$ cat src/rtl/time_preset_entry_pkg.sv
// Shared types and constants for the preset-entry front panel.
package time_preset_entry_pkg;

    localparam int unsigned DIGIT_W   = 4;
    localparam int unsigned DEB_CNT_W = 16;

    typedef logic [DIGIT_W-1:0] digit_t;

    typedef logic [0:0] state_t;
    localparam state_t ST_EDIT = 1'b0;
    localparam state_t ST_RUN  = 1'b1;

    // Modulo-10 BCD increment; anything at or above 9 wraps to 0.
    function automatic digit_t bcd_inc(input digit_t d);
        return (d >= digit_t'(9)) ? digit_t'(0) : d + digit_t'(1);
    endfunction

endpackage

$ cat src/rtl/time_preset_entry_if.sv
// Key/done inputs and preset/control outputs of the preset-entry block.
interface time_preset_entry_if;
    import time_preset_entry_pkg::*;

    logic   key_sel_i;
    logic   key_inc_i;
    logic   key_start_i;
    logic   done_i;
    digit_t time_h_o;
    digit_t time_l_o;
    logic   load_o;
    logic   run_o;
    logic   edit_h_o;

    modport master (
        output key_sel_i, key_inc_i, key_start_i, done_i,
        input  time_h_o, time_l_o, load_o, run_o, edit_h_o
    );

    modport slave (
        input  key_sel_i, key_inc_i, key_start_i, done_i,
        output time_h_o, time_l_o, load_o, run_o, edit_h_o
    );

endinterface

$ cat src/rtl/time_preset_entry_key_debounce.sv
// Raw push-button to single-cycle press event: 2-FF sync, debounce, rising-edge pulse.
module key_debounce
    import time_preset_entry_pkg::*;
#(
    parameter int unsigned DEB_CYCLES = 20
) (
    input  logic clk_i,
    input  logic rst_i,
    input  logic key_i,
    output logic event_o
);

    localparam logic [DEB_CNT_W-1:0] CNT_LAST = DEB_CNT_W'(DEB_CYCLES - 1);

    logic                 sync1_q, sync2_q;
    logic                 level_q, level_d;
    logic                 level_prev_q;
    logic                 event_q;
    logic [DEB_CNT_W-1:0] cnt_q, cnt_d;

    // Level flips only after DEB_CYCLES consecutive mismatching samples.
    always_comb begin
        cnt_d   = '0;
        level_d = level_q;
        if (sync2_q != level_q) begin
            if (cnt_q == CNT_LAST) begin
                level_d = sync2_q;
            end else begin
                cnt_d = cnt_q + DEB_CNT_W'(1);
            end
        end
    end

    always_ff @(posedge clk_i or posedge rst_i) begin
        if (rst_i) begin
            sync1_q      <= 1'b0;
            sync2_q      <= 1'b0;
            cnt_q        <= '0;
            level_q      <= 1'b0;
            level_prev_q <= 1'b0;
            event_q      <= 1'b0;
        end else begin
            sync1_q      <= key_i;
            sync2_q      <= sync1_q;
            cnt_q        <= cnt_d;
            level_q      <= level_d;
            level_prev_q <= level_q;
            event_q      <= level_q & ~level_prev_q;
        end
    end

    assign event_o = event_q;

endmodule

$ cat src/rtl/time_preset_entry.sv
// Two-digit BCD preset editor with start/stop control for a countdown counter.
module time_preset_entry
    import time_preset_entry_pkg::*;
#(
    parameter int unsigned DEB_CYCLES = 20,
    parameter int unsigned INIT_H     = 6,
    parameter int unsigned INIT_L     = 0
) (
    input  logic                      clk_i,
    input  logic                      rst_i,
    time_preset_entry_if.slave        bus
);

    localparam digit_t RST_H = digit_t'(INIT_H);
    localparam digit_t RST_L = digit_t'(INIT_L);

    logic   sel_ev, inc_ev, start_ev;
    state_t state_q, state_d;
    digit_t time_h_q, time_h_d;
    digit_t time_l_q, time_l_d;
    logic   edit_h_q, edit_h_d;
    logic   load_q, load_d;
    logic   run_q, run_d;

    key_debounce #(.DEB_CYCLES(DEB_CYCLES)) u_deb_sel (
        .clk_i(clk_i), .rst_i(rst_i), .key_i(bus.key_sel_i), .event_o(sel_ev)
    );
    key_debounce #(.DEB_CYCLES(DEB_CYCLES)) u_deb_inc (
        .clk_i(clk_i), .rst_i(rst_i), .key_i(bus.key_inc_i), .event_o(inc_ev)
    );
    key_debounce #(.DEB_CYCLES(DEB_CYCLES)) u_deb_start (
        .clk_i(clk_i), .rst_i(rst_i), .key_i(bus.key_start_i), .event_o(start_ev)
    );

    // Increment uses the pre-toggle selection when sel and inc coincide.
    always_comb begin
        state_d  = state_q;
        time_h_d = time_h_q;
        time_l_d = time_l_q;
        edit_h_d = edit_h_q;
        load_d   = 1'b0;
        run_d    = run_q;
        if (state_q == ST_EDIT) begin
            if (sel_ev) begin
                edit_h_d = ~edit_h_q;
            end
            if (inc_ev) begin
                if (edit_h_q) begin
                    time_h_d = bcd_inc(time_h_q);
                end else begin
                    time_l_d = bcd_inc(time_l_q);
                end
            end
            if (start_ev && ((time_h_q != '0) || (time_l_q != '0))) begin
                state_d = ST_RUN;
                load_d  = 1'b1;
                run_d   = 1'b1;
            end
        end else begin
            if (start_ev || bus.done_i) begin
                state_d = ST_EDIT;
                run_d   = 1'b0;
            end
        end
    end

    always_ff @(posedge clk_i or posedge rst_i) begin
        if (rst_i) begin
            state_q  <= ST_EDIT;
            time_h_q <= RST_H;
            time_l_q <= RST_L;
            edit_h_q <= 1'b0;
            load_q   <= 1'b0;
            run_q    <= 1'b0;
        end else begin
            state_q  <= state_d;
            time_h_q <= time_h_d;
            time_l_q <= time_l_d;
            edit_h_q <= edit_h_d;
            load_q   <= load_d;
            run_q    <= run_d;
        end
    end

    assign bus.time_h_o = time_h_q;
    assign bus.time_l_o = time_l_q;
    assign bus.edit_h_o = edit_h_q;
    assign bus.load_o   = load_q;
    assign bus.run_o    = run_q;

endmodule

$ cat src/flat_wrapper.sv
// flat-port wrapper written by rule: the top's interface ports become plain ports
module time_preset_entry_flat import time_preset_entry_pkg::*;
#(
    parameter int unsigned DEB_CYCLES = 20,
    parameter int unsigned INIT_H     = 6,
    parameter int unsigned INIT_L     = 0
)
  (clk_i, rst_i, bus_key_sel_i, bus_key_inc_i, bus_key_start_i, bus_done_i, bus_time_h_o, bus_time_l_o, bus_load_o, bus_run_o, bus_edit_h_o);
  time_preset_entry_if bus_i ();
  input  logic clk_i;
  input  logic rst_i;
  input wire logic [$bits(bus_i.key_sel_i)-1:0] bus_key_sel_i;
  input wire logic [$bits(bus_i.key_inc_i)-1:0] bus_key_inc_i;
  input wire logic [$bits(bus_i.key_start_i)-1:0] bus_key_start_i;
  input wire logic [$bits(bus_i.done_i)-1:0] bus_done_i;
  output wire logic [$bits(bus_i.time_h_o)-1:0] bus_time_h_o;
  output wire logic [$bits(bus_i.time_l_o)-1:0] bus_time_l_o;
  output wire logic [$bits(bus_i.load_o)-1:0] bus_load_o;
  output wire logic [$bits(bus_i.run_o)-1:0] bus_run_o;
  output wire logic [$bits(bus_i.edit_h_o)-1:0] bus_edit_h_o;
  assign bus_i.key_sel_i = bus_key_sel_i;
  assign bus_i.key_inc_i = bus_key_inc_i;
  assign bus_i.key_start_i = bus_key_start_i;
  assign bus_i.done_i = bus_done_i;
  assign bus_time_h_o = bus_i.time_h_o;
  assign bus_time_l_o = bus_i.time_l_o;
  assign bus_load_o = bus_i.load_o;
  assign bus_run_o = bus_i.run_o;
  assign bus_edit_h_o = bus_i.edit_h_o;
  time_preset_entry #(.DEB_CYCLES(DEB_CYCLES), .INIT_H(INIT_H), .INIT_L(INIT_L)) u_core (.clk_i(clk_i), .rst_i(rst_i), .bus(bus_i));
endmodule
$ cat config.mk
export PLATFORM = asap7
export DESIGN_NAME = time_preset_entry_flat
export DESIGN_NICKNAME = d
export VERILOG_FILES = /design/src/rtl/time_preset_entry_pkg.sv /design/src/rtl/time_preset_entry_if.sv /design/src/rtl/time_preset_entry_key_debounce.sv /design/src/rtl/time_preset_entry.sv /design/src/flat_wrapper.sv
export SDC_FILE = /design/constraint.sdc
export NUM_CORES = 1
export LEC_CHECK = 0
export BUFFER_PORTS_ARGS = -buffer_cell BUFx2_ASAP7_75t_R
export CAP_MARGIN = 20
export CORE_MARGIN = 1
export CORE_UTILIZATION = 55
export CORNER = WC
export DETAILED_ROUTE_END_ITERATION = 6
export GPL_ROUTABILITY_DRIVEN = 0
export PLACE_DENSITY = 0.8
export SYNTH_ARGS = -nofsm -noshare
export SYNTH_HDL_FRONTEND = slang
export SYNTH_SLANG_ARGS = --single-unit
$ cat constraint.sdc
# times in ps, capacitances in fF
create_clock -name clk_i -period 445 [get_ports clk_i]
set_input_delay 22.25 -clock clk_i [delete_from_list [all_inputs] [get_ports clk_i]]
set_output_delay 22.25 -clock clk_i [all_outputs]
set_load 0.5 [all_outputs]
Word level (Yosys, flattened, before mapping)
Cells that the tools add are included.

operators by class
  $add $sub $neg = 5
  magnitude comparators = 2
  equal/unequal tests = 7
  muxes and demuxes = 15
  bitwise gates (word level) = 8
  reduce and logical (&&, ||, !) cells = 13

operator list
  cell                   count
  $mux 16                6
  $add 16x1->16 const B  3
  $eq 16x5->1 const B    3
  $reduce_and 2->1       5
  $add 4x1->4 const B    2
  $ge 4x4->1 const B     2
  $mux 4                 2
  $reduce_bool 4->1      2
  $mux 1                 7
  $reduce_and 3->1       2
  $not 1->1              5
  $and 1x1->1            3
  $ne 1x1->1             3
  $logic_or 1x1->1       2
  $ne 2x2->1 const B     1
  $reduce_bool 2->1      1
  $logic_and 1x1->1      1

word-level totals
  bits in registers = 75
  output and inout port bits = 11
  logic and storage cells = 74

Logic depth before layout (Yosys ltp)
Gate-level depths: netlist of the first run.

  depth after elaboration = 5
  mapped depth = 7
  depth with buffers taken out = 4

By module
From an unflattened synthesis of the first run, not the netlist that was laid out.

unflattened totals
  cells, all modules = 358
  area, all modules = 54.733 um^2

by module, submodules not included
  module             times used  cells each  area each (um^2)  sequential area each (um^2)
  key_debounce       3           95          14.915            7.961
  time_preset_entry  1           73          9.987             4.549

Worst setup path before layout of the first run
OpenSTA, ideal clock, no wires.

  path type = reg2reg
  start point = register u_core.u_deb_sel.cnt_q[0]
  end point = register u_core.u_deb_sel.cnt_q[12]
  data arrival time = 388.9 ps
  data required time = 412.0 ps
  path slack = 23.2 ps
  cell stages (with the launch flop) = 7
  buffers on the path = 2
  clock period less this slack = 421.8 ps
  cells stage by stage = DFFASRHQNx1 -> OR5x1 -> BUFx6f -> OR4x2 -> OAI21x1 -> OA211x2 -> BUFx3

between the ends
  longest elaborated chain between the ends = 3
  elaborated cells between the ends (all ways) = 4
  those cells by class = add/sub: 1; eq/ne: 1; mux: 2

ends and longest elaborated chain
  item                                                 line                                                                        source
  start, declared                                      time_preset_entry_key_debounce.sv:19                                        logic [DEB_CNT_W-1:0] cnt_q, cnt_d;
  start signal, assigned                               time_preset_entry_key_debounce.sv:45                                        cnt_q <= cnt_d;
  $add 16x1->16 / $eq 16x5->1 (equally long branches)  time_preset_entry_key_debounce.sv:29, time_preset_entry_key_debounce.sv:26
  $mux 16 (*)                                          time_preset_entry_key_debounce.sv:26                                        if (cnt_q == CNT_LAST) begin
  $mux 16 (*)                                          time_preset_entry_key_debounce.sv:25                                        if (sync2_q != level_q) begin
  named net u_core.u_deb_sel.cnt_d[12]                 time_preset_entry_key_debounce.sv:19

The timed path passes the listed nets; every way through them passes the cells marked *.
A chain may end at the register's enable or synchronous reset.

Worst setup path after layout of the first run
  start point = register u_core.u_deb_inc.cnt_q[0]
  end point = register u_core.u_deb_inc.cnt_q[15]

between the ends
  longest elaborated chain between the ends = 3
  elaborated cells between the ends (all ways) = 4
  those cells by class = add/sub: 1; eq/ne: 1; mux: 2

ends and longest elaborated chain
  item                                                 line
  start, declared                                      time_preset_entry_key_debounce.sv:19
  start signal, assigned                               time_preset_entry_key_debounce.sv:45
  $add 16x1->16 / $eq 16x5->1 (equally long branches)  time_preset_entry_key_debounce.sv:29, time_preset_entry_key_debounce.sv:26
  $mux 16 (*)                                          time_preset_entry_key_debounce.sv:26
  $mux 16 (*)                                          time_preset_entry_key_debounce.sv:25
  named net u_core.u_deb_inc.cnt_d[15]                 time_preset_entry_key_debounce.sv:19

Marked as above.

==> results.toml, run 1 <==
[status]
status = "finished clean"

[layout]
drive_above_1_share = 0.256
multi_input_area_sq_um = 21.6
postLayoutCoreUtil = 0.672
final_nets = 458
nFillCells = 466
area_growth_pct = 17.0
fin_cells = 527
ff_latch_area_sq_um = 28.4
diodes = 0

[detailed_routing]
avgRoutedWirePerCell_um = 1.52
avgViaCountPerCell = 6.50
drtPass1Iterations = 4
antenna_left = 0
num_vias = 3428
drt_iter0_markers = 67
drt_wl_total_um = 802
drc = 0

[floorplan]
die-width_um = 11.8
rows = 35
core_area_sq_um = 91.9
start_util = 0.575
die-area_sq_um = 139
io_pins = 17
dieHeight_um = 11.8

[grt]
grt_max_degree = 44
overflow = 0
grt_pass1_vias = 3099
grt_pass1_wl_mm = 1.34
grtUsageTotal = 0.0730

[synthesis]
ys_seq_area_frac = 0.539
syn_inst = 335
synth_area_sq_um = 52.8
synth-seq-cells = 75
synth_area_per_cell_sq_um = 0.158
yosysWarnings = 1
ys_types = 31

[sta]
slew_headroom = 0.559
fin_ws_ps = 20.6
drv_slew = 0
setup_viol = 0
rsz0062_at_grt = "no"
hold_viol = 0
fin_crit_sh = 0.954
fin_tns_setup_ps = 0
finalCriticalPeriod_ps = 424
fin_hold_ws_ps = 18.2
skew_ps = 9.66
tightestPinTransition_ps = 141
fmaxAchievable_mhz = 2360

[clock_network]
htreeDepth = 3
cts_tree = "built"
clockRootBuffer = "BUFx2"
cts_num_sinks = 75
cts_inserted_buffers = 9
clk_pin_slew_ps = 60
clock_latency_ps = 98
clk_path_buf_depth = 2

[setup_path]
critPathKind = "reg -> reg"
r2r_slack_ps = 21
worstSetupStartpointType = "flop"
required_ps = 515
cp_max_fo = 9
end_kind = "flop"
arrival_ps = 495

[min_path]
hold_class = "in -> reg"

[run]
maxCapViolations = 0

[placement]
placed_cells = 493
io_buffers = 16
place_hpwl_um = 565
post-place-ws_ps = 32.5

[power_and_ir_drop]
ir_worst_vdd_mv = 1.21
power_density_nw_per_um2 = 3380
leakage_nw = 607
## registers in the layout, summed over array words and instances, names as in the netlist, 4 cells and up
register and flops:
u_core.u_deb_inc.cnt_q 16, u_core.u_deb_sel.cnt_q 16, u_core.u_deb_start.cnt_q 16, u_core.bus.time_h_o 4, u_core.bus.time_l_o 4
## cells in the mapped netlist, drive strengths merged
| master | n | area share |
|---|---|---|
| TIEHI | 1 | 0.00083 |
| AO31 | 1 | 0.0044 |
| BUF | 15 | 0.027 |
| OR3 | 20 | 0.033 |
| AND3 | 33 | 0.055 |
| NOR2 | 6 | 0.0099 |
| OR5 | 8 | 0.018 |
| XNOR2 | 1 | 0.0030 |
| AND5 | 3 | 0.0066 |
| AND2 | 14 | 0.023 |
| DFFASRHQN | 75 | 0.54 |
| AND4 | 12 | 0.023 |
| XOR2 | 7 | 0.021 |
| OR4 | 15 | 0.030 |
| NOR3 | 4 | 0.012 |
| OA21 | 6 | 0.012 |
| AOI21 | 7 | 0.015 |
| NAND2 | 30 | 0.050 |
| OAI21 | 14 | 0.031 |
| AO21 | 17 | 0.028 |
| OA211 | 8 | 0.018 |
| OR2 | 9 | 0.016 |
| INV | 29 | 0.024 |
## worst paths after layout
check | start | endpoint | cells after the start
setup / recovery | u_core.u_deb_inc.cnt_q[0] | u_core.u_deb_inc.cnt_q[15] | 4
hold / removal | bus_key_start_i | u_core.u_deb_start.sync1_q | 5
setup reg to reg | u_core.u_deb_inc.cnt_q[0] | u_core.u_deb_inc.cnt_q[15] | 4
hold reg to reg | u_core.u_deb_inc.sync1_q | u_core.u_deb_inc.sync2_q | 1
max in group asynchronous | rst_i | u_core.u_deb_start.cnt_q[0] | 6
min in group asynchronous | rst_i | u_core.bus.load_o | 5
## layout make-up
cell class	count	share of cell area
clock buffer	12	0.0201
clock inverter	4	0.00590
multi-input combinational	215	0.350
sequential	75	0.460
inverter	29	0.0210
timing repair buffer	47	0.0562
tap	70	0.0331
tie	75	0.0531
## placed cells by master (no fill, tap or decap), drive strengths merged
master / synthesis / layout
AO31: 1 / 1
NAND2: 30 / 30
NOR3: 4 / 4
AND5: 3 / 3
AOI21: 7 / 7
OAI21: 14 / 14
OR4: 15 / 15
INV: 29 / 33
OR3: 20 / 20
XNOR2: 1 / 1
OA211: 8 / 8
DFFASRHQN: 75 / 75
OA21: 6 / 6
AND3: 33 / 33
AND2: 14 / 14
XOR2: 7 / 7
OR5: 8 / 8
TIEHI: 1 / 75
AO21: 17 / 17
BUF: 15 / 59
NOR2: 6 / 6
AND4: 12 / 12
OR2: 9 / 9
## timing repair
action | 4_1_cts | 5_1_grt
hold buffers | 17 | 1
gates resized for setup | 0 | 0
setup buffers | 0 | 0
hold endpoints to repair | 37 | 2
## worst max-delay path, cell delays in order (launching register included)
cell	delay, ps
DFFASRHQNx1	124
OR4x1	87
OR4x1	105
OAI21x1	33
AND3x2	45
## through the flow
step	cell area (sq um)	power (mW)
2_1_floorplan	56.0	0.110
3_3_place_gp	58.8	0.113
3_5_place_dp	58.8	0.113
4_1_cts	61.7	0.210
5_1_grt	61.8	0.217
6_report	61.8	0.209
## cells by family after synthesis
| group | after synthesis | synth area share |
|---|---|---|
| compound gates | 53 | 0.109 |
| xor+xnor | 8 | 0.0243 |
| buf+inv | 44 | 0.0506 |
| flops | 75 | 0.539 |
| other cells | 1 | 0.000829 |
| simple gates | 154 | 0.277 |
## layer usage
layer | wire (um) | track usage
M3 | 418 | 0.151
M5 | 14 | 0.0235
M6 | 0 | 0
M2 | 298 | 0.167
M4 | 70 | 0.0172
M7 | 0 | 0
## where the power goes
part           switching (mW)  internal, mW  total (mW)  leakage (nW)
registers             0.00178        0.0915      0.0935           141
logic                  0.0114       0.00712      0.0190           440
clock network          0.0555        0.0408      0.0963          26.3
total                  0.0686         0.139       0.209           607
Power figures use the tool's default switching activity.
==> run 2: changes to the inputs <==
RECOVER_POWER = 100   (was default)
==> results.toml, run 2 (synthesis gave the netlist of run 1 again) <==
[floorplan]
rows = 35
dieHeight_um = 11.8
die-width_um = 11.8
start_util = 0.575
core_area_sq_um = 91.9
io_pins = 17
die-area_sq_um = 139

[detailed_routing]
drt_wl_total_um = 802
top_layer_used = "M5"
num_vias = 3472
avgRoutedWirePerCell_um = 1.52
antenna_left = 0
wl_m3_um = 414
drt_iter0_markers = 86
drc = 0
avgViaCountPerCell = 6.59
drt-m2-wl_um = 301
wl_m4_um = 72
drtPass1Iterations = 2

[status]
violations = "slew limit"
status = "complete, but fails checks"

[setup_path]
cp_max_fo = 9
worstSetupStartpointType = "flop"
end_kind = "flop"
critPathKind = "reg -> reg"
arrival_ps = 495
path_buf_inv = 0
cpMostUsedCell = "OR4x1"
required_ps = 515
slowest_delay_ps = 124
r2r_slack_ps = 20
critPathTopFamily = "simple AND/OR/NAND/NOR gates"
path_cells = "OR4x1, OR4x1, OAI21x1, AND3x2"
slowest_stage = "DFFASRHQNx1"

[sta]
slew_headroom = -0.249
finalCriticalPeriod_ps = 425
drv_slew = 32
tightestPinTransition_ps = 400
fin_crit_sh = 0.955
hold_viol = 0
rsz0062_at_grt = "no"
fmaxAchievable_mhz = 2350
skew_ps = 9.50
fin_tns_setup_ps = 0
setup_viol = 0
fin_hold_ws_ps = 18.1

[layout]
nFillCells = 466
final_nets = 458
drive_above_1_share = 0.254
final_cell_mix = "DFFASRHQNx1, TIEHIx1, BUFx2, AND3x1, NAND2x1"
largestRegisters = "u_core.u_deb_inc.cnt_q (16), u_core.u_deb_sel.cnt_q (16), u_core.u_deb_start.cnt_q (16)"
area_growth_pct = 16.9
diodes = 0
final_cell_area_sq_um = 61.7
postLayoutCoreUtil = 0.672

[clock_network]
cts_setup_buffers = 0
cts_inserted_buffers = 9
clockRootBuffer = "BUFx2"
clk_pin_slew_ps = 60
clk_path_buf_depth = 2
clock_latency_ps = 98
cts_tree = "built"
htreeDepth = 3
cts_num_sinks = 75

[placement]
io_buffers = 16
placed_cell_area_sq_um = 58.8
place_hpwl_um = 565

[grt]
grt_pass1_vias = 3099
grt_max_degree = 44
overflow = 0
grt_pass1_wl_mm = 1.34
grtUsageTotal = 0.0730

[power_and_ir_drop]
leakage_nw = 605
power_density_nw_per_um2 = 3380
ir_worst_vdd_mv = 1.22
report.power.total_mw = 0.209

[min_path]
hold_class = "in -> reg"

[run]
maxCapViolations = 0
## run 2: changes by cell type in the layout (fill, tap and decap cells not counted)
cell and change:
INVx1 +1, BUFx5 -1, BUFx2 +1, INVx3 -1
## run 2: per-layer routing
metal | GRT usage | up-vias
M7 | 0 | -
M6 | 0 | 0
M5 | 0.0235 | 0
M4 | 0.0172 | 15
M3 | 0.151 | 166
M2 | 0.167 | 1963
M1 | - | 1328
## run 2: worst min-delay path, stage by stage
cell   delay, ps
BUFx2         23
BUFx2         26
BUFx2         26
BUFx2         26
BUFx2         26
## run 2: worst paths after layout
kind | endpoint | cells after the start | start
min reg2reg | u_core.u_deb_inc.sync2_q | 1 | u_core.u_deb_inc.sync1_q
min in group asynchronous | u_core.bus.load_o | 5 | rst_i
max reg2reg | u_core.u_deb_inc.cnt_q[15] | 4 | u_core.u_deb_inc.cnt_q[0]
min | u_core.u_deb_start.sync1_q | 5 | bus_key_start_i
max in group asynchronous | u_core.u_deb_start.cnt_q[0] | 6 | rst_i
max | u_core.u_deb_inc.cnt_q[15] | 4 | u_core.u_deb_inc.cnt_q[0]
## run 2: cell type report
| class | instances | area (sq um) | area share |
|---|---|---|---|
| Clock buffer | 12 | 1.24 | 0.0201 |
| Sequential cell | 75 | 28.4 | 0.461 |
| Tap cell | 70 | 2.04 | 0.0331 |
| Inverter | 29 | 1.27 | 0.0206 |
| Tie cell | 75 | 3.28 | 0.0532 |
| Timing Repair Buffer | 47 | 3.43 | 0.0555 |
| Multi-Input combinational cell | 215 | 21.6 | 0.351 |
| Clock inverter | 4 | 0.365 | 0.00591 |
## run 2: report_power, final
group | internal [mW] | switching (mW)
Clock | 0.0408 | 0.0556
Sequential | 0.0915 | 0.00178
Combinational | 0.00701 | 0.0113
Total | 0.139 | 0.0687
## run 2: timing repair
action,4_1_cts,5_1_grt
hold buffers,17,1
endpoints found under the setup margin,0,0
endpoints found under the hold margin,37,2
resized for setup,0,0
## run 2: through the flow
stage / std cells / worst slack [ps]
after detailed placement: 493 / 32.5
after global routing: 527 / 5.58
after CTS: 526 / 19.4
after global placement: 493 / 40.0
after floorplan: 409 / 23.2
final: 527 / 19.9
